--- config.mk ---
export PLATFORM = asap7
export DESIGN_NAME = sqrt_f32_scheduler_flat
export DESIGN_NICKNAME = d
export VERILOG_FILES = /design/src/rtl/sqrt_f32_scheduler_pkg.sv /design/src/rtl/sqrt_f32_scheduler_if.sv /design/src/rtl/sqrt_f32_scheduler_sync_fifo_tagged.sv /design/src/rtl/sqrt_f32_scheduler.sv /design/src/flat_wrapper.sv
export SDC_FILE = /design/constraint.sdc
export NUM_CORES = 1
export LEC_CHECK = 0
export BUFFER_PORTS_ARGS = -buffer_cell BUFx3_ASAP7_75t_R
export CORE_MARGIN = 2.5
export CORE_UTILIZATION = 42
export CORNER = TC
export DETAILED_ROUTE_END_ITERATION = 8
export PLACE_DENSITY = 0.7
export SLEW_MARGIN = 20
export SYNTH_ARGS = -nofsm -noshare
export SYNTH_HDL_FRONTEND = slang
export SYNTH_SLANG_ARGS = --single-unit
--- constraint.sdc ---
# times in ps, capacitances in fF
create_clock -name clk -period 610 [get_ports clk]
set_input_delay 122 -clock clk [delete_from_list [all_inputs] [get_ports clk]]
set_output_delay 122 -clock clk [all_outputs]
set_load 0.5 [all_outputs]
--- src/rtl/sqrt_f32_scheduler_pkg.sv ---
// Shared constants, FSM encoding and f32 special-operand classification for the sqrt scheduler.
// Latency: n/a (pure combinational helpers).
// Backpressure: n/a.
package sqrt_pkg;

    localparam logic [31:0] F32_QNAN    = 32'h7FC0_0000;
    localparam logic [31:0] F32_POS_INF = 32'h7F80_0000;
    localparam logic [31:0] F32_ZERO    = 32'h0000_0000;

    typedef enum logic [2:0] {
        IDLE   = 3'd0,
        LAUNCH = 3'd1,
        RUN    = 3'd2,
        BYPASS = 3'd3,
        DONE   = 3'd4
    } state_t;

    typedef struct packed {
        logic        is_special;
        logic [31:0] result;
    } f32_class_t;

    // Rule order matters: zero/denormal checks precede the sign check so -0 survives.
    function automatic f32_class_t f32_classify(input logic [31:0] a);
        f32_class_t c;
        logic       s;
        logic [7:0] e;
        logic [22:0] m;
        s = a[31];
        e = a[30:23];
        m = a[22:0];
        c.is_special = 1'b1;
        c.result     = F32_QNAN;
        if (e == 8'd0 && m == 23'd0)
            c.result = a;
        else if (e == 8'd0)
            c.result = F32_ZERO;
        else if (e == 8'hFF && m != 23'd0)
            c.result = F32_QNAN;
        else if (s)
            c.result = F32_QNAN;
        else if (e == 8'hFF)
            c.result = F32_POS_INF;
        else
            c.is_special = 1'b0;
        return c;
    endfunction

endpackage

--- src/rtl/sqrt_f32_scheduler_if.sv ---
// Request, result and engine-side signal bundle of the sqrt scheduler.
// Latency: n/a. Backpressure: in_ready / out_ready valid-ready pairs.
// slave = scheduler side, master = PE/engine environment side.
interface sqrt_f32_scheduler_if #(
    parameter int TAG_W = 4
);
    logic             in_valid;
    logic             in_ready;
    logic [31:0]      in_a;
    logic [TAG_W-1:0] in_tag;
    logic             out_valid;
    logic             out_ready;
    logic [31:0]      out_sqrt;
    logic [TAG_W-1:0] out_tag;
    logic             out_err;
    logic             eng_rst;
    logic [31:0]      eng_a;
    logic             eng_rdy;
    logic [31:0]      eng_sqrt;

    modport slave (
        input  in_valid, in_a, in_tag, out_ready, eng_rdy, eng_sqrt,
        output in_ready, out_valid, out_sqrt, out_tag, out_err, eng_rst, eng_a
    );

    modport master (
        output in_valid, in_a, in_tag, out_ready, eng_rdy, eng_sqrt,
        input  in_ready, out_valid, out_sqrt, out_tag, out_err, eng_rst, eng_a
    );
endinterface

--- src/rtl/sqrt_f32_scheduler_sync_fifo_tagged.sv ---
// Synchronous FIFO holding {operand, tag} requests; head is visible without a pop (fall-through).
// Latency: a push is visible at the head the cycle after it is written.
// Backpressure: push ignored when full, pop ignored when empty; full/count exported.
module sync_fifo_tagged #(
    parameter int DEPTH = 4,
    parameter int W     = 36
) (
    input  logic                   clk,
    input  logic                   rst,
    input  logic                   push,
    input  logic [W-1:0]           push_dat,
    input  logic                   pop,
    output logic [W-1:0]           pop_dat,
    output logic                   full,
    output logic                   empty,
    output logic [$clog2(DEPTH):0] count
);
    localparam int AW = $clog2(DEPTH);
    localparam int CW = AW + 1;

    logic [W-1:0]  mem [DEPTH];
    logic [AW-1:0] wr_ptr;
    logic [AW-1:0] rd_ptr;
    logic          do_push;
    logic          do_pop;

    assign full    = (count == CW'(DEPTH));
    assign empty   = (count == '0);
    assign do_push = push & ~full;
    assign do_pop  = pop & ~empty;
    assign pop_dat = mem[rd_ptr];

    always_ff @(posedge clk or posedge rst) begin
        if (rst) begin
            wr_ptr <= '0;
            rd_ptr <= '0;
            count  <= '0;
        end else begin
            if (do_push)
                wr_ptr <= wr_ptr + 1'b1;
            if (do_pop)
                rd_ptr <= rd_ptr + 1'b1;
            count <= count + CW'(do_push) - CW'(do_pop);
        end
    end

    // Storage needs no reset: count gates every read of stale entries.
    always_ff @(posedge clk) begin
        if (do_push)
            mem[wr_ptr] <= push_dat;
    end

endmodule

--- src/rtl/sqrt_f32_scheduler.sv ---
// Front end for the iterative f32 sqrt engine: queues requests, bypasses IEEE specials, sequences eng_rst/eng_rdy.
// Latency: 2 cycles pop-to-result for specials, 1 + RST_CYCLES + engine + 1 for engine ops; one op in flight.
// Backpressure: in_ready drops when the FIFO is full; no pop while a result waits on out_ready. SQRT_TIMEOUT_EN adds a RUN watchdog.
module sqrt_f32_scheduler
    import sqrt_pkg::*;
#(
    parameter int DEPTH          = 4,
    parameter int TAG_W          = 4,
    parameter int RST_CYCLES     = 2,
    parameter int TIMEOUT_CYCLES = 1024
) (
    input  logic                  clk,
    input  logic                  rst,
    sqrt_f32_scheduler_if.slave   bus
);
    localparam int FW  = 32 + TAG_W;
    localparam int CW  = $clog2(DEPTH) + 1;
    localparam int RCW = (RST_CYCLES > 1) ? $clog2(RST_CYCLES) : 1;

    if (DEPTH < 2 || (DEPTH & (DEPTH - 1)) != 0 || RST_CYCLES < 1 || TIMEOUT_CYCLES < 1) begin : g_param_err
        $error("sqrt_f32_scheduler: illegal parameter set");
    end

    logic             fifo_push;
    logic             fifo_pop;
    logic             fifo_full;
    logic             fifo_empty;
    logic [CW-1:0]    fifo_cnt;
    logic [FW-1:0]    fifo_head;
    logic [31:0]      head_a;
    logic [TAG_W-1:0] head_tag;
    f32_class_t       head_cls;

    state_t           state,     state_nx;
    logic [RCW-1:0]   rst_cnt,   rst_cnt_nx;
    logic [31:0]      op_res,    op_res_nx;
    logic [TAG_W-1:0] op_tag,    op_tag_nx;
    logic             eng_rst_q, eng_rst_nx;
    logic [31:0]      eng_a_q,   eng_a_nx;
    logic [31:0]      res_sqrt,  res_sqrt_nx;
    logic [TAG_W-1:0] res_tag,   res_tag_nx;

    assign bus.in_ready = ~rst & (fifo_cnt != CW'(DEPTH));
    assign fifo_push    = bus.in_valid & bus.in_ready & ~fifo_full;

    sync_fifo_tagged #(
        .DEPTH (DEPTH),
        .W     (FW)
    ) u_fifo (
        .clk      (clk),
        .rst      (rst),
        .push     (fifo_push),
        .push_dat ({bus.in_a, bus.in_tag}),
        .pop      (fifo_pop),
        .pop_dat  (fifo_head),
        .full     (fifo_full),
        .empty    (fifo_empty),
        .count    (fifo_cnt)
    );

    assign {head_a, head_tag} = fifo_head;
    assign head_cls           = f32_classify(head_a);

`ifdef SQRT_TIMEOUT_EN
    localparam int TW = $clog2(TIMEOUT_CYCLES + 1);
    logic [TW-1:0] tmo_cnt;
    logic          res_err, res_err_nx;

    // Counts cycles spent in RUN; restarts from zero on every RUN entry.
    always_ff @(posedge clk or posedge rst) begin
        if (rst)
            tmo_cnt <= '0;
        else if (state == RUN)
            tmo_cnt <= tmo_cnt + 1'b1;
        else
            tmo_cnt <= '0;
    end

    always_ff @(posedge clk or posedge rst) begin
        if (rst)
            res_err <= 1'b0;
        else
            res_err <= res_err_nx;
    end

    assign bus.out_err = res_err;
`else
    assign bus.out_err = 1'b0;
`endif

    always_comb begin
        state_nx    = state;
        rst_cnt_nx  = rst_cnt;
        op_res_nx   = op_res;
        op_tag_nx   = op_tag;
        eng_rst_nx  = eng_rst_q;
        eng_a_nx    = eng_a_q;
        res_sqrt_nx = res_sqrt;
        res_tag_nx  = res_tag;
        fifo_pop    = 1'b0;
`ifdef SQRT_TIMEOUT_EN
        res_err_nx  = res_err;
`endif
        case (state)
            IDLE: begin
                eng_rst_nx = 1'b1;
                if (!fifo_empty) begin
                    fifo_pop  = 1'b1;
                    op_res_nx = head_cls.result;
                    op_tag_nx = head_tag;
                    if (head_cls.is_special) begin
                        state_nx = BYPASS;
                    end else begin
                        eng_a_nx   = head_a;
                        rst_cnt_nx = RCW'(RST_CYCLES - 1);
                        state_nx   = LAUNCH;
                    end
                end
            end
            LAUNCH: begin
                if (rst_cnt == '0) begin
                    eng_rst_nx = 1'b0;
                    state_nx   = RUN;
                end else begin
                    rst_cnt_nx = rst_cnt - 1'b1;
                end
            end
            RUN: begin
                if (bus.eng_rdy) begin
                    res_sqrt_nx = bus.eng_sqrt;
                    res_tag_nx  = op_tag;
                    eng_rst_nx  = 1'b1;
                    state_nx    = DONE;
`ifdef SQRT_TIMEOUT_EN
                    res_err_nx  = 1'b0;
                end else if (tmo_cnt == TW'(TIMEOUT_CYCLES - 1)) begin
                    res_sqrt_nx = F32_QNAN;
                    res_tag_nx  = op_tag;
                    res_err_nx  = 1'b1;
                    eng_rst_nx  = 1'b1;
                    state_nx    = DONE;
`endif
                end
            end
            BYPASS: begin
                res_sqrt_nx = op_res;
                res_tag_nx  = op_tag;
`ifdef SQRT_TIMEOUT_EN
                res_err_nx  = 1'b0;
`endif
                state_nx    = DONE;
            end
            DONE: begin
                if (bus.out_ready)
                    state_nx = IDLE;
            end
            default: begin
                eng_rst_nx = 1'b1;
                state_nx   = IDLE;
            end
        endcase
    end

    always_ff @(posedge clk or posedge rst) begin
        if (rst) begin
            state     <= IDLE;
            rst_cnt   <= '0;
            op_res    <= '0;
            op_tag    <= '0;
            eng_rst_q <= 1'b1;
            eng_a_q   <= '0;
            res_sqrt  <= '0;
            res_tag   <= '0;
        end else begin
            state     <= state_nx;
            rst_cnt   <= rst_cnt_nx;
            op_res    <= op_res_nx;
            op_tag    <= op_tag_nx;
            eng_rst_q <= eng_rst_nx;
            eng_a_q   <= eng_a_nx;
            res_sqrt  <= res_sqrt_nx;
            res_tag   <= res_tag_nx;
        end
    end

    assign bus.out_valid = (state == DONE);
    assign bus.out_sqrt  = res_sqrt;
    assign bus.out_tag   = res_tag;
    assign bus.eng_rst   = eng_rst_q;
    assign bus.eng_a     = eng_a_q;

endmodule

--- src/flat_wrapper.sv ---
// flat-port wrapper written by rule: the top's interface ports become plain ports
module sqrt_f32_scheduler_flat import sqrt_pkg::*;
#(
    parameter int DEPTH          = 4,
    parameter int TAG_W          = 4,
    parameter int RST_CYCLES     = 2,
    parameter int TIMEOUT_CYCLES = 1024
)
  (clk, rst, bus_in_valid, bus_in_a, bus_in_tag, bus_out_ready, bus_eng_rdy, bus_eng_sqrt, bus_in_ready, bus_out_valid, bus_out_sqrt, bus_out_tag, bus_out_err, bus_eng_rst, bus_eng_a);
  sqrt_f32_scheduler_if #(.TAG_W(TAG_W)) bus_i ();
  input  logic clk;
  input  logic rst;
  input wire logic [$bits(bus_i.in_valid)-1:0] bus_in_valid;
  input wire logic [$bits(bus_i.in_a)-1:0] bus_in_a;
  input wire logic [$bits(bus_i.in_tag)-1:0] bus_in_tag;
  input wire logic [$bits(bus_i.out_ready)-1:0] bus_out_ready;
  input wire logic [$bits(bus_i.eng_rdy)-1:0] bus_eng_rdy;
  input wire logic [$bits(bus_i.eng_sqrt)-1:0] bus_eng_sqrt;
  output wire logic [$bits(bus_i.in_ready)-1:0] bus_in_ready;
  output wire logic [$bits(bus_i.out_valid)-1:0] bus_out_valid;
  output wire logic [$bits(bus_i.out_sqrt)-1:0] bus_out_sqrt;
  output wire logic [$bits(bus_i.out_tag)-1:0] bus_out_tag;
  output wire logic [$bits(bus_i.out_err)-1:0] bus_out_err;
  output wire logic [$bits(bus_i.eng_rst)-1:0] bus_eng_rst;
  output wire logic [$bits(bus_i.eng_a)-1:0] bus_eng_a;
  assign bus_i.in_valid = bus_in_valid;
  assign bus_i.in_a = bus_in_a;
  assign bus_i.in_tag = bus_in_tag;
  assign bus_i.out_ready = bus_out_ready;
  assign bus_i.eng_rdy = bus_eng_rdy;
  assign bus_i.eng_sqrt = bus_eng_sqrt;
  assign bus_in_ready = bus_i.in_ready;
  assign bus_out_valid = bus_i.out_valid;
  assign bus_out_sqrt = bus_i.out_sqrt;
  assign bus_out_tag = bus_i.out_tag;
  assign bus_out_err = bus_i.out_err;
  assign bus_eng_rst = bus_i.eng_rst;
  assign bus_eng_a = bus_i.eng_a;
  sqrt_f32_scheduler #(.DEPTH(DEPTH), .TAG_W(TAG_W), .RST_CYCLES(RST_CYCLES), .TIMEOUT_CYCLES(TIMEOUT_CYCLES)) u_core (.clk(clk), .rst(rst), .bus(bus_i));
endmodule
--- asap7_excerpts/config.mk ---
# From asap7/config.mk (excerpt)
# The design's config.mk overrides what is set with ?=.
export DONT_USE_CELLS          = *x1p*_ASAP7* *xp*_ASAP7*
export DONT_USE_CELLS          += SDF* ICG*
export MIN_ROUTING_LAYER       ?= M2
export MIN_CLK_ROUTING_LAYER   ?= M4
export MAX_ROUTING_LAYER       ?= M7
--- asap7_excerpts/tech.lef ---
# From asap7/lef/asap7_tech_1x_201209.lef (excerpt)
LAYER M2
  TYPE ROUTING ;
  DIRECTION HORIZONTAL ;
  WIDTH 0.018 ;
  PITCH 0.045 0.036 ;
END M2
LAYER M3
  TYPE ROUTING ;
  DIRECTION VERTICAL ;
  PITCH 0.036 ;
  WIDTH 0.018 ;
END M3
LAYER M4
  TYPE ROUTING ;
  DIRECTION HORIZONTAL ;
  PITCH 0.048 ;
  WIDTH 0.024 ;
END M4
LAYER M5
  TYPE ROUTING ;
  DIRECTION VERTICAL ;
  PITCH 0.048 ;
  WIDTH 0.024 ;
END M5
LAYER M6
  TYPE ROUTING ;
  DIRECTION HORIZONTAL ;
  PITCH 0.064 ;
  WIDTH 0.032 ;
END M6
LAYER M7
  TYPE ROUTING ;
  DIRECTION VERTICAL ;
  PITCH 0.064 ;
  WIDTH 0.032 ;
  TYPE ROUTING ;
  DIRECTION VERTICAL ;
END M7
# From asap7/lef/asap7sc7p5t_28_R_1x_220121a.lef (excerpt)
SITE asap7sc7p5t
  CLASS CORE ;
  SIZE 0.054 BY 0.270 ;
END asap7sc7p5t
--- asap7_excerpts/setRC.tcl ---
# From asap7/setRC.tcl (excerpt)
# kohm/um and fF/um, for estimates until the routed wires are extracted.
set_layer_rc -layer M2 -resistance 4.62311E-02 -capacitance 1.84542E-01
set_layer_rc -layer M3 -resistance 3.63251E-02 -capacitance 1.53955E-01
set_layer_rc -layer M4 -resistance 2.03083E-02 -capacitance 1.89434E-01
set_layer_rc -layer M5 -resistance 1.93005E-02 -capacitance 1.71593E-01
set_layer_rc -layer M6 -resistance 1.18619E-02 -capacitance 1.76146E-01
set_layer_rc -layer M7 -resistance 1.25311E-02 -capacitance 1.47030E-01
set_wire_rc -signal -resistance 3.23151E-02 -capacitance 1.73323E-01
set_wire_rc -clock -resistance 5.13971E-02 -capacitance 1.44549E-01
--- asap7_excerpts/cells.lib ---
/* An excerpt, not the whole library; the values are those that the flow read. Cells: for some kinds
   of gate, the type with the most instances after synthesis of run 1. It also covers part of the
   worst setup path after synthesis of run 1. Some of that path's arcs have their delay table, with
   only the index points near the path's slews and loads. Where several tables fit an arc's edges,
   the slowest sets its delay; tables that set no delay on this path are left out. All files have
   the units and conditions of the first. Other cells, attributes and tables are omitted. */
/* asap7/lib/NLDM/asap7sc7p5t_AO_RVT_TT_nldm_211120.lib.gz */
library (asap7sc7p5t_AO_RVT_TT_nldm_211120) {
  delay_model : table_lookup;
  capacitive_load_unit (1,ff);
  leakage_power_unit : "1pW";
  time_unit : "1ps";
  voltage_unit : "1V";
  input_threshold_pct_fall : 50;
  input_threshold_pct_rise : 50;
  nom_temperature : 25;
  nom_voltage : 0.7;
  output_threshold_pct_fall : 50;
  output_threshold_pct_rise : 50;
  slew_lower_threshold_pct_fall : 10;
  slew_lower_threshold_pct_rise : 10;
  slew_upper_threshold_pct_fall : 90;
  slew_upper_threshold_pct_rise : 90;
  operating_conditions (PVT_0P7V_25C) {
    process : 1;
    temperature : 25;
    voltage : 0.7;
  }
  cell (AO21x1_ASAP7_75t_R) {
    area : 0.08748;
    leakage_power () {
      value : 121.333;
    }
    pin (Y) {
      direction : output;
      function : "(A1 * A2) + (B)";
    }
    pin (A1) {
      direction : input;
      capacitance : 0.556025;
    }
    pin (A2) {
      direction : input;
      capacitance : 0.57002;
    }
    pin (B) {
      direction : input;
      capacitance : 0.570737;
    }
  }
}
/* asap7/lib/NLDM/asap7sc7p5t_INVBUF_RVT_TT_nldm_220122.lib.gz */
library (asap7sc7p5t_INVBUF_RVT_TT_nldm_211120) {
  lu_table_template (delay_template_7x7_x1) {
    variable_1 : input_net_transition;
    variable_2 : total_output_net_capacitance;
  }
  cell (INVx1_ASAP7_75t_R) {
    area : 0.04374;
    leakage_power () {
      value : 51.1588;
    }
    pin (Y) {
      direction : output;
      function : "!A";
      timing () {
        related_pin : "A";
        timing_sense : negative_unate;
        timing_type : combinational;
        cell_rise (delay_template_7x7_x1) {
          index_1 ("5, 10, 20");
          index_2 ("23.04, 46.08");
          values ( \
            "95.0852, 185.841", \
            "96.774, 187.526", \
            "100.506, 191.151" \
          );
        }
      }
    }
    pin (A) {
      direction : input;
      capacitance : 0.619928;
    }
  }
}
/* asap7/lib/NLDM/asap7sc7p5t_OA_RVT_TT_nldm_211120.lib.gz */
library (asap7sc7p5t_OA_RVT_TT_nldm_211120) {
  lu_table_template (delay_template_7x7_x1) {
    variable_1 : input_net_transition;
    variable_2 : total_output_net_capacitance;
  }
  cell (OA21x2_ASAP7_75t_R) {
    area : 0.10206;
    pin (Y) {
      direction : output;
      function : "(A1 * B) + (A2 * B)";
      timing () {
        related_pin : "B";
        timing_sense : positive_unate;
        timing_type : combinational;
        when : "(A1 * !A2)";
        cell_rise (delay_template_7x7_x1) {
          index_1 ("160, 320");
          index_2 ("1.44, 2.88");
          values ( \
            "43.9124, 47.909", \
            "55.1543, 59.5648" \
          );
        }
      }
    }
    pin (A1) {
      direction : input;
      capacitance : 0.554684;
    }
    pin (A2) {
      direction : input;
      capacitance : 0.584891;
    }
    pin (B) {
      direction : input;
      capacitance : 0.572654;
    }
  }
}
/* asap7/lib/NLDM/asap7sc7p5t_SEQ_RVT_TT_nldm_220123.lib */
library (asap7sc7p5t_SEQ_RVT_TT_nldm_220123) {
  cell (DFFHQNx1_ASAP7_75t_R) {
    area : 0.2916;
    leakage_power () {
      value : 229.737;
    }
    pin (QN) {
      direction : output;
      function : "IQN";
    }
    pin (CLK) {
      direction : input;
      capacitance : 0.474736;
    }
    pin (D) {
      direction : input;
      capacitance : 0.558822;
    }
    ff (IQN,IQNN) {
      clocked_on : "CLK";
      next_state : "!D";
    }
  }
}
/* asap7/lib/NLDM/asap7sc7p5t_SIMPLE_RVT_TT_nldm_211120.lib.gz */
library (asap7sc7p5t_SIMPLE_RVT_TT_nldm_211120) {
  lu_table_template (delay_template_7x7_x1) {
    variable_1 : input_net_transition;
    variable_2 : total_output_net_capacitance;
  }
  cell (AND2x2_ASAP7_75t_R) {
    area : 0.08748;
    pin (Y) {
      direction : output;
      function : "(A * B)";
      timing () {
        related_pin : "B";
        timing_sense : positive_unate;
        timing_type : combinational;
        cell_rise (delay_template_7x7_x1) {
          index_1 ("10, 20, 40, 80");
          index_2 ("1.44, 2.88, 5.76");
          values ( \
            "21.042, 24.6474, 30.9179", \
            "24.0901, 27.6689, 33.958", \
            "29.1856, 32.8519, 39.2134", \
            "35.9253, 39.6315, 46.0417" \
          );
        }
      }
    }
    pin (A) {
      direction : input;
      capacitance : 0.483326;
    }
    pin (B) {
      direction : input;
      capacitance : 0.526322;
    }
  }
  cell (FAx1_ASAP7_75t_R) {
    area : 0.20412;
    pin (CON) {
      direction : output;
      function : "(!A * !B) + (!A * !CI) + (!B * !CI)";
      timing () {
        related_pin : "B";
        timing_sense : negative_unate;
        timing_type : combinational;
        when : "(!A * CI)";
        cell_rise (delay_template_7x7_x1) {
          index_1 ("20, 40");
          index_2 ("0.72, 1.44, 2.88");
          values ( \
            "25.1712, 31.0582, 42.4856", \
            "31.3969, 37.3889, 48.8179" \
          );
        }
      }
    }
    pin (SN) {
      direction : output;
      function : "(A * B * !CI) + (A * !B * CI) + (!A * B * CI) + (!A * !B * !CI)";
    }
    pin (A) {
      direction : input;
      capacitance : 1.82696;
    }
    pin (B) {
      direction : input;
      capacitance : 1.99671;
    }
    pin (CI) {
      direction : input;
      capacitance : 1.49446;
    }
  }
  cell (NAND2x1_ASAP7_75t_R) {
    area : 0.08748;
    leakage_power () {
      value : 91.2355;
    }
    pin (Y) {
      direction : output;
      function : "(!A) + (!B)";
    }
    pin (A) {
      direction : input;
      capacitance : 0.990183;
    }
    pin (B) {
      direction : input;
      capacitance : 0.990331;
    }
  }
  cell (NOR2x1_ASAP7_75t_R) {
    area : 0.08748;
    leakage_power () {
      value : 82.0628;
    }
    pin (Y) {
      direction : output;
      function : "(!A * !B)";
      timing () {
        related_pin : "B";
        timing_sense : negative_unate;
        timing_type : combinational;
        cell_fall (delay_template_7x7_x1) {
          index_1 ("5, 10, 20");
          index_2 ("1.44, 2.88, 5.76");
          values ( \
            "9.9339, 14.7059, 24.0768", \
            "11.5417, 16.4448, 25.7787", \
            "14.8341, 19.867, 29.299" \
          );
        }
      }
    }
    pin (A) {
      direction : input;
      capacitance : 1.00136;
    }
    pin (B) {
      direction : input;
      capacitance : 1.01718;
    }
  }
  cell (XNOR2x2_ASAP7_75t_R) {
    area : 0.16038;
    pin (Y) {
      direction : output;
      function : "(A * B) + (!A * !B)";
      timing () {
        related_pin : "B";
        timing_sense : negative_unate;
        timing_type : combinational;
        when : "!A";
        cell_fall (delay_template_7x7_x1) {
          index_1 ("40, 80");
          index_2 ("1.44, 2.88, 5.76");
          values ( \
            "42.1618, 45.8018, 51.7357", \
            "47.7911, 51.4048, 57.3205" \
          );
        }
      }
    }
    pin (A) {
      direction : input;
      capacitance : 0.972655;
    }
    pin (B) {
      direction : input;
      capacitance : 0.940348;
    }
  }
}
# After elaboration in Yosys (flattened, before gate mapping)
# Memories as Yosys holds them, arrays and structs flattened.
# Cells that the tools add are included.
# Widths: inputs -> output; s select.
# op_classes
addsub	5
mul	0
div_mod_pow	0
order_cmp	0
eq_ne	12
shift	0
muxes	31
bitwise	10
reduce_logical	16
# op_table
op	n
$mux 32	5
$pmux 32 s2	1
$logic_not 23->1	1
$mux 23	1
$reduce_bool 23->1	1
$pmux 3 s5	1
$mux 1	14
$mux 3	4
$ne 2x2->1 const B	5
$reduce_and 3->1	3
$eq 8x8->1 const B	1
$logic_not 8->1	1
$pmux 4 s2	1
$eq 3x2->1 const B	2
$eq 3x3->1 const B	2
$logic_not 3->1	2
$and 1x1->1	5
$not 1->1	5
$add 2x1->2 const B	2
$mux 4	1
$reduce_and 2->1	2
$reduce_and 4->1	1
$reduce_bool 2->1	2
$add 3x1->3	1
9 further kinds	10
# totals
register_bits	116
latch_bits	0
mem_bits_rw	144
mem_bits_ro	0
inputBits	73
out_inout_bits	72
word_cells	86
mem_count	1
# mem_list
memory	depth	word_bits	rd	rd_clocked_by_memory_dff	wr	line	rtl
u_core.u_fifo.mem	4	36	1	0	1	sqrt_f32_scheduler_sync_fifo_tagged.sv:21	logic [W-1:0] mem [DEPTH];

# Depth between registers and ports, before layout
# Gate-level depths: netlist of run 1.
# An unclocked memory read counts as a cell.
# depth
ltp_word	10
ltp_mapped	11

# Modules after synthesis
# A second synthesis of run 1 with hierarchy kept.
# hier_totals
hier_cells	1166
hier_area_um2	159.738
# modules_own_cells
module	n_inst	cells_each	area_each_um2	seq_area_each_um2
sync_fifo_tagged	1	793	103.183	44.644
sqrt_f32_scheduler	1	373	56.556	30.326

# Worst setup path after synthesis of run 1
# OpenSTA, ideal clock, no wires.
# synth_timing
path_type	input port to flip-flop
from	input rst
to	register u_core.u_fifo.count[2]
setup_time_ps	18.9
t_arrival_ps	627.2
slack_ps	-36.2
cell_stages	8
cell_sequence	INVx1 -> OA21x2 -> AND2x2 -> XNOR2x2 -> NOR2x1 -> FAx1 -> XNOR2x2 -> XNOR2x2
# synth_between
elab_chain_len	7
# synth_rtl
element	line	rtl
start, declared	flat_wrapper.sv:12	input logic rst;
$not 1->1	sqrt_f32_scheduler.sv:43	assign bus.in_ready = ~rst & (fifo_cnt != CW'(DEPTH));
$and 1x1->1	sqrt_f32_scheduler.sv:43	
net bus_in_ready	flat_wrapper.sv:19	output wire logic [$bits(bus_i.in_ready)-1:0] bus_in_ready;
$and 1x1->1 (2 in series)	sqrt_f32_scheduler.sv:44	assign fifo_push = bus.in_valid & bus.in_ready & ~fifo_full;
$and 1x1->1	sqrt_f32_scheduler_sync_fifo_tagged.sv:29	assign do_push = push & ~full;
$add 3x1->3	sqrt_f32_scheduler_sync_fifo_tagged.sv:43	count <= count + CW'(do_push) - CW'(do_pop);
$sub 3x1->3	sqrt_f32_scheduler_sync_fifo_tagged.sv:43	
end signal, assigned	sqrt_f32_scheduler_sync_fifo_tagged.sv:43	
end, declared	sqrt_f32_scheduler_sync_fifo_tagged.sv:16	output logic [$clog2(DEPTH):0] count
# The timed path passes the listed nets, and every way through them passes these cells.
# A chain may end at the register's enable or synchronous reset.

# Worst setup path after layout of run 1
# layout_timing
from	register u_core.u_fifo.rd_ptr[0]
to	register u_core.eng_a_q[8] (netlist: u_core.bus.eng_a[8])
# layout_between
elab_chain_len	9
word_cells_on_any_way	14
cone_classes	eq/ne (1); mux (5); bitwise (1); reduce/logical (6); memory (1)
# layout_rtl
element	line	rtl
start, declared	sqrt_f32_scheduler_sync_fifo_tagged.sv:23	logic [AW-1:0] rd_ptr;
start signal, assigned	sqrt_f32_scheduler_sync_fifo_tagged.sv:42	rd_ptr <= rd_ptr + 1'b1;
$mem_v2 4x36 (*)	-	
$eq 8x8->1	sqrt_f32_scheduler_pkg.sv:38, sqrt_f32_scheduler_pkg.sv:42	
$mux 1	sqrt_f32_scheduler_pkg.sv:42	else if (e == 8'hFF)
$mux 1	sqrt_f32_scheduler_pkg.sv:40	else if (s)
$mux 1	sqrt_f32_scheduler_pkg.sv:38	else if (e == 8'hFF && m != 23'd0)
$mux 1	sqrt_f32_scheduler_pkg.sv:36	else if (e == 8'd0)
$mux 1	sqrt_f32_scheduler_pkg.sv:34	if (e == 8'd0 && m == 23'd0)
$not 1->1 (no source line)	-	
$reduce_and 3->1 (no source line)	-	
end signal, assigned	sqrt_f32_scheduler.sv:180	eng_a_q <= eng_a_nx;
end, declared	sqrt_f32_scheduler.sv:39	logic [31:0] eng_a_q, eng_a_nx;
# Mark *: on every way between the ends. The rest lies on a longest branch, timed or not.

# Use of the excerpt's cells after synthesis of run 1
# synth_cell_usage
cell	n	total_area_um2
NOR2x1	180	15.746
AO21x1	168	14.697
INVx1	153	6.692
DFFHQNx1	144	41.990
NAND2x1	78	6.823
OA21x2	17	1.735
AND2x2	9	0.787
XNOR2x2	7	1.123
FAx1	1	0.204
other types (24)	374	62.125
total	1131	151.924

# Worst setup path after synthesis of run 1, arc by arc
# OpenSTA, ideal clock, no wires.
# synth_path_start
path_type	input port to flip-flop
input_arrival_ps	122.0
# synth_arcs
cell	pins	edges	in_slew_ps	fanout	output_load_fF	arc_delay_ps	t_out_ps
INVx1	A->Y	fall->rise	0.0	88	65.27	259.8	381.8
OA21x2	B->Y	rise->rise	569.4	3	1.58	73.2	454.9
AND2x2	B->Y	rise->rise	24.7	5	3.51	30.3	485.2
XNOR2x2	B->Y	rise->rise	20.8	2	1.99	28.8	514.0
NOR2x1	B->Y	rise->fall	15.0	1	2.00	15.1	529.1
FAx1	B->CON	fall->rise	26.2	1	0.94	28.9	558.0
XNOR2x2	B->Y	rise->fall	44.9	1	0.84	41.3	599.4
XNOR2x2	B->Y	fall->rise	10.5	1	0.56	27.9	627.3
# synth_capture
t_arrival_ps	627.3
required_ps	591.1
slack_ps	-36.2

==> results.cfg, run 1 <==
[status]
status = completed

[global_route]
grt_overflow = 0
grt_usage_pct = 6.30
grt_pass1_vias = 8807
grt_max_degree = 138
grt_pass1_wl_um = 4840

[clock_network]
htreeDepth = 1
clk_path_buf_depth = 3
cts_tree = built
clk_pin_slew_ps = 16
cts_setup_buffers = 0
cts_resized = 0
cts_sinks = 231
cts_hold_buffers = 0
cts-root-buf = BUFx4
numCtsBuffers = 28
clock_latency_ps = 102

[hold_path]
min_path_type = in -> async

[synthesis]
synth-seq-area-share_pct = 49.3
async_flop_share_pct = 37.7
synthTopCellsByArea = DFFHQNx1 (28%), DFFASRHQNx1 (22%), NOR2x1 (10%)
syn_avg_cell_area_um2 = 0.134
synthTopCellsByCount = NOR2x1 (180), AO21x1 (168), INVx1 (153)
synth.most_common_cell = NOR2x1
synth_cell_type_count = 33
syn_inst = 1131
ys_ff_latch = 231
netlist_area_um2 = 152
yosysWarnings = 1
synth_top_area_share_pct = 27.6
synth_area_leader_cell = DFFHQNx1
synth-main-ff-cell = DFFHQNx1

[placement]
io_buffer_count = 143
place_congestion = 0.535
place_inst = 1430
dp_slack_ps = 116
dpl-instance-area_um2 = 168
post-dp-hpwl_um = 2190

[power]
ir_drop_v = 0.00380
cellLeakagePower_nw = 130
power_per_cell_area_mw_per_mm2 = 14500

[setup_path]
crit_path_end_kind = flop
cp_slowest_cell = NAND2x2
critical-path-max-stage-delay_ps = 71
arrival_ps = 582
cpMostUsedCell = OR4x1
worstSetupStartpointType = flop
crit_type = reg -> reg
cp_top_family = simple AND/OR/NAND/NOR gates
critPathMaxFanout = 137
critPathBufInv = 1
required_ps = 691
crit_chain = BUFx10, OA211x2, OR4x1, OR4x1, AND3x2, NAND2x2, OA21x2

[floorplanning]
die-area_um2 = 577
dieHeight_um = 24.0
die_w_um = 24.0
coreArea_um2 = 353
rows = 69
io_pins = 145
start_util_pct = 43.0

[finish]
diodes = 0
nNetsFinal = 1398
multi_input_area_um2 = 64.3
nFillCells = 1813
final_cell_area_um2 = 176
areaGrowthSynthToFinish_pct = 16.1
instances_no_fill = 1484
regArea_um2 = 75.0
drive_gt1_share_pct = 24.0

[sta]
clock_skew_ps = 8.20
fin_ws_ps = 109
period_needed_ps = 501
max_freq_mhz = 2000
finalMaxSlewViolations = 0
relSlewSlack_pct = 34.0
fin_tns_setup_ps = 0
finalHoldViolCount = 0
rsz0062_at_grt = no
tightest_slew_ps = 211
holdWs_ps = 26.1
finalSetupViolCount = 0
fin_crit_sh_pct = 82.1

[flow_run]
maxCapViolations = 0

[route]
antenna_left = 0
wire_per_inst_um = 2.10
firstDrtPassIters = 4
drt_iter0_drc = 178
route.vias.total = 9945
wl_um = 3120
drc = 0
vias_per_cell = 6.70
placed cells by master (no fill, tap or decap), types with 2 or more instances in the layout:
cell type	Yosys	layout
BUFx16f	0	2
BUFx6f	1	5
OR5x1	2	2
BUFx10	0	5
BUFx8	0	28
NAND2x1	78	78
OR4x1	7	7
DFFASRHQNx1	87	87
TIEHIx1	1	87
OAI22x1	4	4
BUFx3	9	146
AND2x2	9	9
INVx3	0	2
BUFx2	65	9
AND3x1	35	35
BUFx4f	2	4
NOR2x1	180	180
OR3x1	4	4
BUFx4	0	3
OR2x2	10	10
OA211x2	71	71
AO22x1	22	22
AND4x1	9	9
XNOR2x2	7	7
INVx1	153	153
AO21x1	168	168
AOI21x1	37	37
OA21x2	17	17
BUFx24	0	2
DFFHQNx1	144	144
worst register-to-register path: stages, from the launching register on:
cell and delay (ps):
DFFASRHQNx1 60, BUFx10 46, OA211x2 126, OR4x1 41, OR4x1 48, AND3x2 27
NAND2x2 71, OA21x2 61
per-stage QoR:
stage | power (W) | utilization [%]
after floorplan | 0.00197 | -
after global placement | 0.00216 | 47.4
after detailed placement | 0.00216 | 47.4
after CTS | 0.00257 | 49.8
after global routing | 0.00266 | 49.9
final | 0.00256 | 49.9
registers in the layout, summed over array words and instances (netlist names), 2 cells and up:
| signal | count |
|---|---|
| u_core.u_fifo.rd_ptr | 2 |
| u_core.u_fifo.mem | 144 |
| u_core.op_tag | 4 |
| u_core.bus.out_tag | 4 |
| u_core.state | 3 |
| u_core.bus.eng_a | 32 |
| u_core.u_fifo.wr_ptr | 2 |
| u_core.u_fifo.count | 3 |
| u_core.bus.out_sqrt | 32 |
| u_core.op_res | 3 |
routing by layer:
metal / vias to the layer above / global-route usage, % / wire, um
M6: 0 / 0 / 0
M4: 92 / 2.27 / 305
M7: - / 0 / 0
M3: 478 / 10.9 / 1300
M1: 3980 / - / -
M2: 5395 / 16.2 / 1410
M5: 0 / 1.58 / 113
layout make-up:
class / instances / share of cell area [%]
Clock buffer: 50 / 4.55
Clock inverter: 2 / 0.0662
Inverter: 153 / 3.81
Multi-Input combinational cell: 668 / 36.5
Sequential cell: 231 / 42.5
Tap cell: 138 / 2.28
Tie cell: 88 / 2.18
Timing Repair Buffer: 154 / 8.14
path summary, 6_finish.rpt:
kind                       cells past startpoint                     from                      end  slack, ps
setup / recovery                               7  u_core.u_fifo.rd_ptr[0]      u_core.bus.eng_a[8]        109
max in group asynchronous                      5                      rst       u_core.bus.eng_rst        426
hold / removal                                 2                      rst  u_core.bus.out_sqrt[20]         26
hold reg to reg                                1      u_core.bus.eng_a[3]      u_core.bus.eng_a[3]         57
setup reg to reg                               7  u_core.u_fifo.rd_ptr[0]      u_core.bus.eng_a[8]        109
min in group clk                               2          bus_eng_sqrt[6]   u_core.bus.out_sqrt[6]         38
cells by family (layout without fill, tap and decap cells):
kind of cell	count (synthesis)	after routing	share of synthesized area (%)
simple gates	336	336	19.6
compound gates	323	323	21.7
flops	231	231	49.3
buf+inv	230	359	8.29
xor+xnor	8	8	0.845
other cells	2	88	0.0576
fa+ha+maj	1	1	0.134
where the power goes:
| group | switching (W) | internal (W) |
|---|---|---|
| Sequential | 0.000167 | 0.000842 |
| Combinational | 0.000552 | 0.000587 |
| Clock | 0.000160 | 0.000250 |
Power figures use the tool's default switching activity.
==> run 2: changes to the inputs <==
- PLACE_DENSITY: 0.7 -> 0.68
- clock period: 610 -> 500 ps (I/O delays scaled with it)
==> run 2 against run 1 <==
Compared with the run above:
- wire length increased by 0.64%
- combinational power increased by 22%
- utilization decreased by 0.47 points
- global-route usage increased by 0.065 points
- sequential share of layout area increased by 0.41 points
- critical path type unchanged
==> results.cfg, run 2 (synthesis gave the netlist of run 1 again) <==
[status]
status = completed

[setup_path]
crit_chain = INVx1, OA211x2, OR4x1, OR4x1, AND3x2, NAND2x2, BUFx6f, AOI21x1
arrival_ps = 532
r2r_slack_ps = 55
required_ps = 588
worstSetupPathDepth = 8
crit_path_end_kind = flop
cp_top_family = simple AND/OR/NAND/NOR gates
worstReg2RegStart = u_core.u_fifo.rd_ptr[1]
crit_type = reg -> reg
critPathMaxFanout = 20
worst_r2r_endpoint = u_core.bus.eng_a[2]
cp-endpoint = u_core.bus.eng_a[2]
cp_slowest_cell = DFFASRHQNx1
cpMostUsedCell = OR4x1
critPathBufInv = 2
r2r_cells = 8
worstSetupStartpointType = flop
crit_start = u_core.u_fifo.rd_ptr[1]
critical-path-max-stage-delay_ps = 92

[floorplanning]
start_util_pct = 43.0
rows = 69
coreArea_um2 = 353
die-area_um2 = 577
io_pins = 145
dieHeight_um = 24.0
die_w_um = 24.0

[sta]
finalMaxSlewViolations = 0
clock_skew_ps = 7.11
max_freq_mhz = 2250
rsz0062_at_grt = no
period_needed_ps = 445
tightest_slew_ps = 199
fin_crit_sh_pct = 88.9
finalSetupViolCount = 0
finalHoldViolCount = 0
relSlewSlack_pct = 37.8
fin_tns_setup_ps = 0
fin_ws_ps = 55.5

[finish]
largest_reg_flops = 144
regMostFlops = u_core.u_fifo.mem
final_common_cell = NOR2x1
nNetsFinal = 1402
areaGrowthSynthToFinish_pct = 15.0
post-route-util_pct = 49.5
nFillCells = 1821
diodes = 0
layout_common_cells = NOR2x1 (180), AO21x1 (168), INVx1 (155)
drive_gt1_share_pct = 23.8
regArea_um2 = 75.0
multi_input_area_um2 = 64.3

[route]
vias_per_cell = 6.71
drt_iter0_drc = 301
firstDrtPassIters = 4
wire_per_inst_um = 2.12
route.vias.total = 9956
drc = 0
antenna_left = 0
wl_um = 3140

[placement]
dp_slack_ps = 62.9
io_buffer_count = 143
place_congestion = 0.534
post-dp-hpwl_um = 2230

[flow_run]
maxCapViolations = 0

[power]
cellLeakagePower_nw = 128
power_per_cell_area_mw_per_mm2 = 17400
ir_drop_v = 0.00554

[clock_network]
clk_pin_slew_ps = 16
cts-root-buf = BUFx4
cts_setup_buffers = 0
cts_sinks = 231
numCtsBuffers = 27
htreeDepth = 1
clock_latency_ps = 98
clk_path_buf_depth = 3
cts_tree = built

[global_route]
m3_usage_pct = 11.1
grt_usage_pct = 6.37
grt_pass1_vias = 8899
use_m4_pct = 2.31
grt_pass1_wl_um = 4880
use_m2_pct = 16.1
grt_overflow = 0
grt_max_degree = 84
grt.busiest_layer = M2

[hold_path]
min_path_type = in -> async
[run 2: changes by cell type in the layout (fill, tap and decap cells not counted), sizes merged]
cell / delta
INV: +2
BUF: -3
[run 2: metrics by stage]
stage | hold slack [ps] | total power (W) | instances | area [um^2]
after global placement | 57.5 | 0.00264 | 1436 | 168
after floorplan | 54.1 | 0.00241 | 1217 | 156
after global routing | 11.6 | 0.00317 | 1483 | 175
after CTS | 13.6 | 0.00306 | 1483 | 175
final | 18.2 | 0.00305 | 1483 | 175
after detailed placement | 58.5 | 0.00265 | 1436 | 168
[run 2: worst min-delay path by stage]
stage                                        from                      end  slack (ps)  cells after the start
after floorplan                 u_core.op_res[31]        u_core.op_res[31]          54                      1
after global placement    u_core.bus.out_sqrt[22]  u_core.bus.out_sqrt[22]          58                      1
after detailed placement      u_core.bus.eng_a[0]      u_core.bus.eng_a[0]          58                      1
after CTS                                     rst  u_core.bus.out_sqrt[16]          14                      3
after global routing              bus_eng_sqrt[9]   u_core.bus.out_sqrt[9]          12                      2
final                                         rst  u_core.bus.out_sqrt[11]          18                      3
[run 2: area by class of cell]
| class | instances | area share [%] |
|---|---|---|
| sequential | 231 | 42.9 |
| multi-input combinational | 668 | 36.8 |
| timing repair buffer | 159 | 8.19 |
| inverter | 153 | 3.85 |
| clock buffer | 42 | 3.61 |
| tap | 138 | 2.30 |
| tie | 88 | 2.20 |
| clock inverter | 4 | 0.117 |
[run 2: repair_timing]
| action | in CTS | in global routing |
|---|---|---|
| hold buffers | 1 | 0 |
| setup endpoints to repair | 0 | 0 |
| gates resized for setup | 0 | 0 |
| endpoints found under the hold margin | 4 | 0 |
[run 2: metal layers]
metal	wire length, um	up-vias
M1	-	3983
M3	1320	466
M4	308	96
M2	1400	5411
M7	0	-
M6	0	0
M5	117	0
[run 2: worst min-delay path, delay by kind of cell]
family                 cells  cell delay (ps)
buffers and inverters      3               45
[run 2: where the power goes]
group | internal [W] | switching, W | leakage, nW
clock network | 0.000234 | 0.000188 | 8.46
registers | 0.00103 | 0.000205 | 48.7
logic | 0.000717 | 0.000675 | 70.5
==> run 3: changes to the inputs <==
- PLACE_DENSITY: 0.68 -> default
==> run 3 against run 2 <==
Compared with the run above:
- via count fell by 0.28%
- clock power rose by 16%
- combinational power barely moved
- maximum frequency rose by 1.0%
- flip-flop and latch count did not move
- utilization rose by 0.43 points
- cell area rose by 0.87%
- die area did not move
- register-to-register slack improved by 5 ps
- setup slack improved by 4.5 ps
- largest power group unchanged
==> results.cfg, run 3 (synthesis gave the netlist of run 1 again) <==
[route]
firstDrtPassIters = 2
vias_per_cell = 6.66
wl_m4_um = 278
wl_m2_um = 1500
drt_iter0_drc = 310
drc = 0
route.vias.total = 9928
dr_wl_m3_um = 1340
wl_um = 3260
wire_per_inst_um = 2.19
antenna_left = 0

[sta]
rsz0062_at_grt = no
fin_tns_setup_ps = 0
max_freq_mhz = 2270
period_needed_ps = 440
finalHoldViolCount = 0
finalSetupViolCount = 0
clock_skew_ps = 11.5
finalMaxSlewViolations = 0
relSlewSlack_pct = 39.0
tightest_slew_ps = 195
fin_crit_sh_pct = 88.0

[global_route]
grt_pass1_vias = 9071
grt_max_degree = 95
grt_pass1_wl_um = 5100
grt_overflow = 0
grt_usage_pct = 6.69

[clock_network]
numCtsBuffers = 29
cts-root-buf = BUFx4
cts_sinks = 231
clk_path_buf_depth = 3
htreeDepth = 1
clock_latency_ps = 105
cts_tree = built
clk_pin_slew_ps = 16

[power]
ir_drop_v = 0.00491
clkPwrFrac_pct = 15.7
combPwrFrac_pct = 44.9
power_per_cell_area_mw_per_mm2 = 17700
cellLeakagePower_nw = 130
intPower_w = 0.00204
p_sw_w = 0.00108
swShare_pct = 34.7
p_seq_share_pct = 39.5

[setup_path]
required_ps = 577
worst_r2r_endpoint = u_core.bus.eng_a[16]
critPathMaxFanout = 33
r2r_slack_ps = 60
r2r_cells = 8
crit_path_end_kind = flop
arrival_ps = 517
crit_type = reg -> reg
worstReg2RegStart = u_core.u_fifo.rd_ptr[1]
worstSetupStartpointType = flop

[floorplanning]
rows = 69
die-area_um2 = 577
start_util_pct = 43.0
io_pins = 145
coreArea_um2 = 353
die_w_um = 24.0
dieHeight_um = 24.0

[finish]
regMostFlops = u_core.u_fifo.mem
nFillCells = 1955
instances_no_fill = 1490
regArea_um2 = 75.0
multi_input_area_um2 = 64.3
final_common_cell = NOR2x1
areaGrowthSynthToFinish_pct = 16.0
diodes = 0
drive_gt1_share_pct = 24.5
largest_reg_flops = 144
nNetsFinal = 1404
final_cell_area_um2 = 176
layout_common_cells = NOR2x1 (180), AO21x1 (168), BUFx3 (152)

[placement]
io_buffer_count = 143
place_inst = 1437
place_congestion = 0.541
post-dp-hpwl_um = 2310
dpl-instance-area_um2 = 168

[status]
status = completed

[hold_path]
min_path_type = in -> reg
hold_end = u_core.u_fifo.mem[3][35]
min_path_cells = 2
min_from = bus_in_a[31]

[flow_run]
maxCapViolations = 0
==> run 3: cell types whose count changed in the layout (fill, tap and decap cells not counted) <==
| cell | before | now |
|---|---|---|
| INVx6 | 0 | 1 |
| BUFx3 | 151 | 152 |
| BUFx24 | 0 | 1 |
| BUFx6f | 7 | 6 |
| BUFx10 | 3 | 4 |
| BUFx4f | 7 | 5 |
| BUFx2 | 6 | 10 |
| INVx2 | 0 | 1 |
| BUFx8 | 24 | 29 |
| INVx1 | 155 | 151 |
==> run 3: worst max path at each step <==
| stage | from | endpoint | slack (ps) | depth (start not counted) |
|---|---|---|---|---|
| finish | u_core.u_fifo.rd_ptr[1] | u_core.bus.eng_a[16] | 60 | 8 |
| CTS | u_core.u_fifo.rd_ptr[1] | u_core.bus.eng_a[3] | 21 | 8 |
| floorplan | rst | u_core.u_fifo.count[2] | 26 | 8 |
| global route | u_core.u_fifo.rd_ptr[1] | u_core.bus.eng_a[16] | 39 | 8 |
| detailed placement | u_core.u_fifo.rd_ptr[1] | u_core.bus.eng_a[16] | 31 | 8 |
| global placement | u_core.u_fifo.rd_ptr[1] | u_core.bus.eng_a[4] | 38 | 8 |
==> run 3: power groups by stage <==
stage | sequential (W) | clock (W) | combinational [W]
6_report | 0.00123 | 0.000488 | 0.00140
5_1_grt | 0.00125 | 0.000515 | 0.00149
4_1_cts | 0.00124 | 0.000496 | 0.00141
3_5_place_dp | 0.00125 | 0 | 0.00141
3_3_place_gp | 0.00125 | 0 | 0.00140
2_1_floorplan | 0.00122 | 0 | 0.00118
==> run 3: per-stage QoR <==
stage          util [%]  hold slack [ps]  setup slack (ps)  total power (W)
6_report           49.9             17.5              60.0          0.00312
5_1_grt            49.9             8.99              39.1          0.00326
4_1_cts            49.9             12.0              21.3          0.00314
3_5_place_dp       47.6             58.5              30.6          0.00266
3_3_place_gp       47.6             58.1              38.1          0.00265
2_1_floorplan         -             54.1              26.1          0.00241
==> run 3: critical path: stages, from the launching register on <==
cell         delay, ps
DFFASRHQNx1         84
INVx2               49
OA211x2             65
OR4x1               39
OR4x1               48
AND3x2              27
BUFx3               41
AND3x1              34
AOI21x1             13
==> run 3: final cells by class <==
type / count / share of cell area, %
flip-flops and latches: 231 / 42.6
multi-input cells: 668 / 36.5
repair buffers: 159 / 8.16
clock buffers: 51 / 4.39
inverters: 153 / 3.82
well taps: 138 / 2.28
tie cells: 88 / 2.19
clock inverters: 2 / 0.108
==> run 3: per-layer routing <==
layer / global-route usage [%] / up-vias / part of all wire (%)
M2: 17.4 / 5425 / 46
M6: 0 / 0 / 0
M7: 0 / - / 0
M5: 1.96 / 0 / 4.4
M3: 11.3 / 419 / 41
M1: - / 3992 / -
M4: 2.29 / 92 / 8.5
==> run 3: what timing repair did <==
action,CTS,global route
gates resized for setup,0,1
setup buffers,0,0
setup endpoints to repair,0,6
hold buffers,0,0
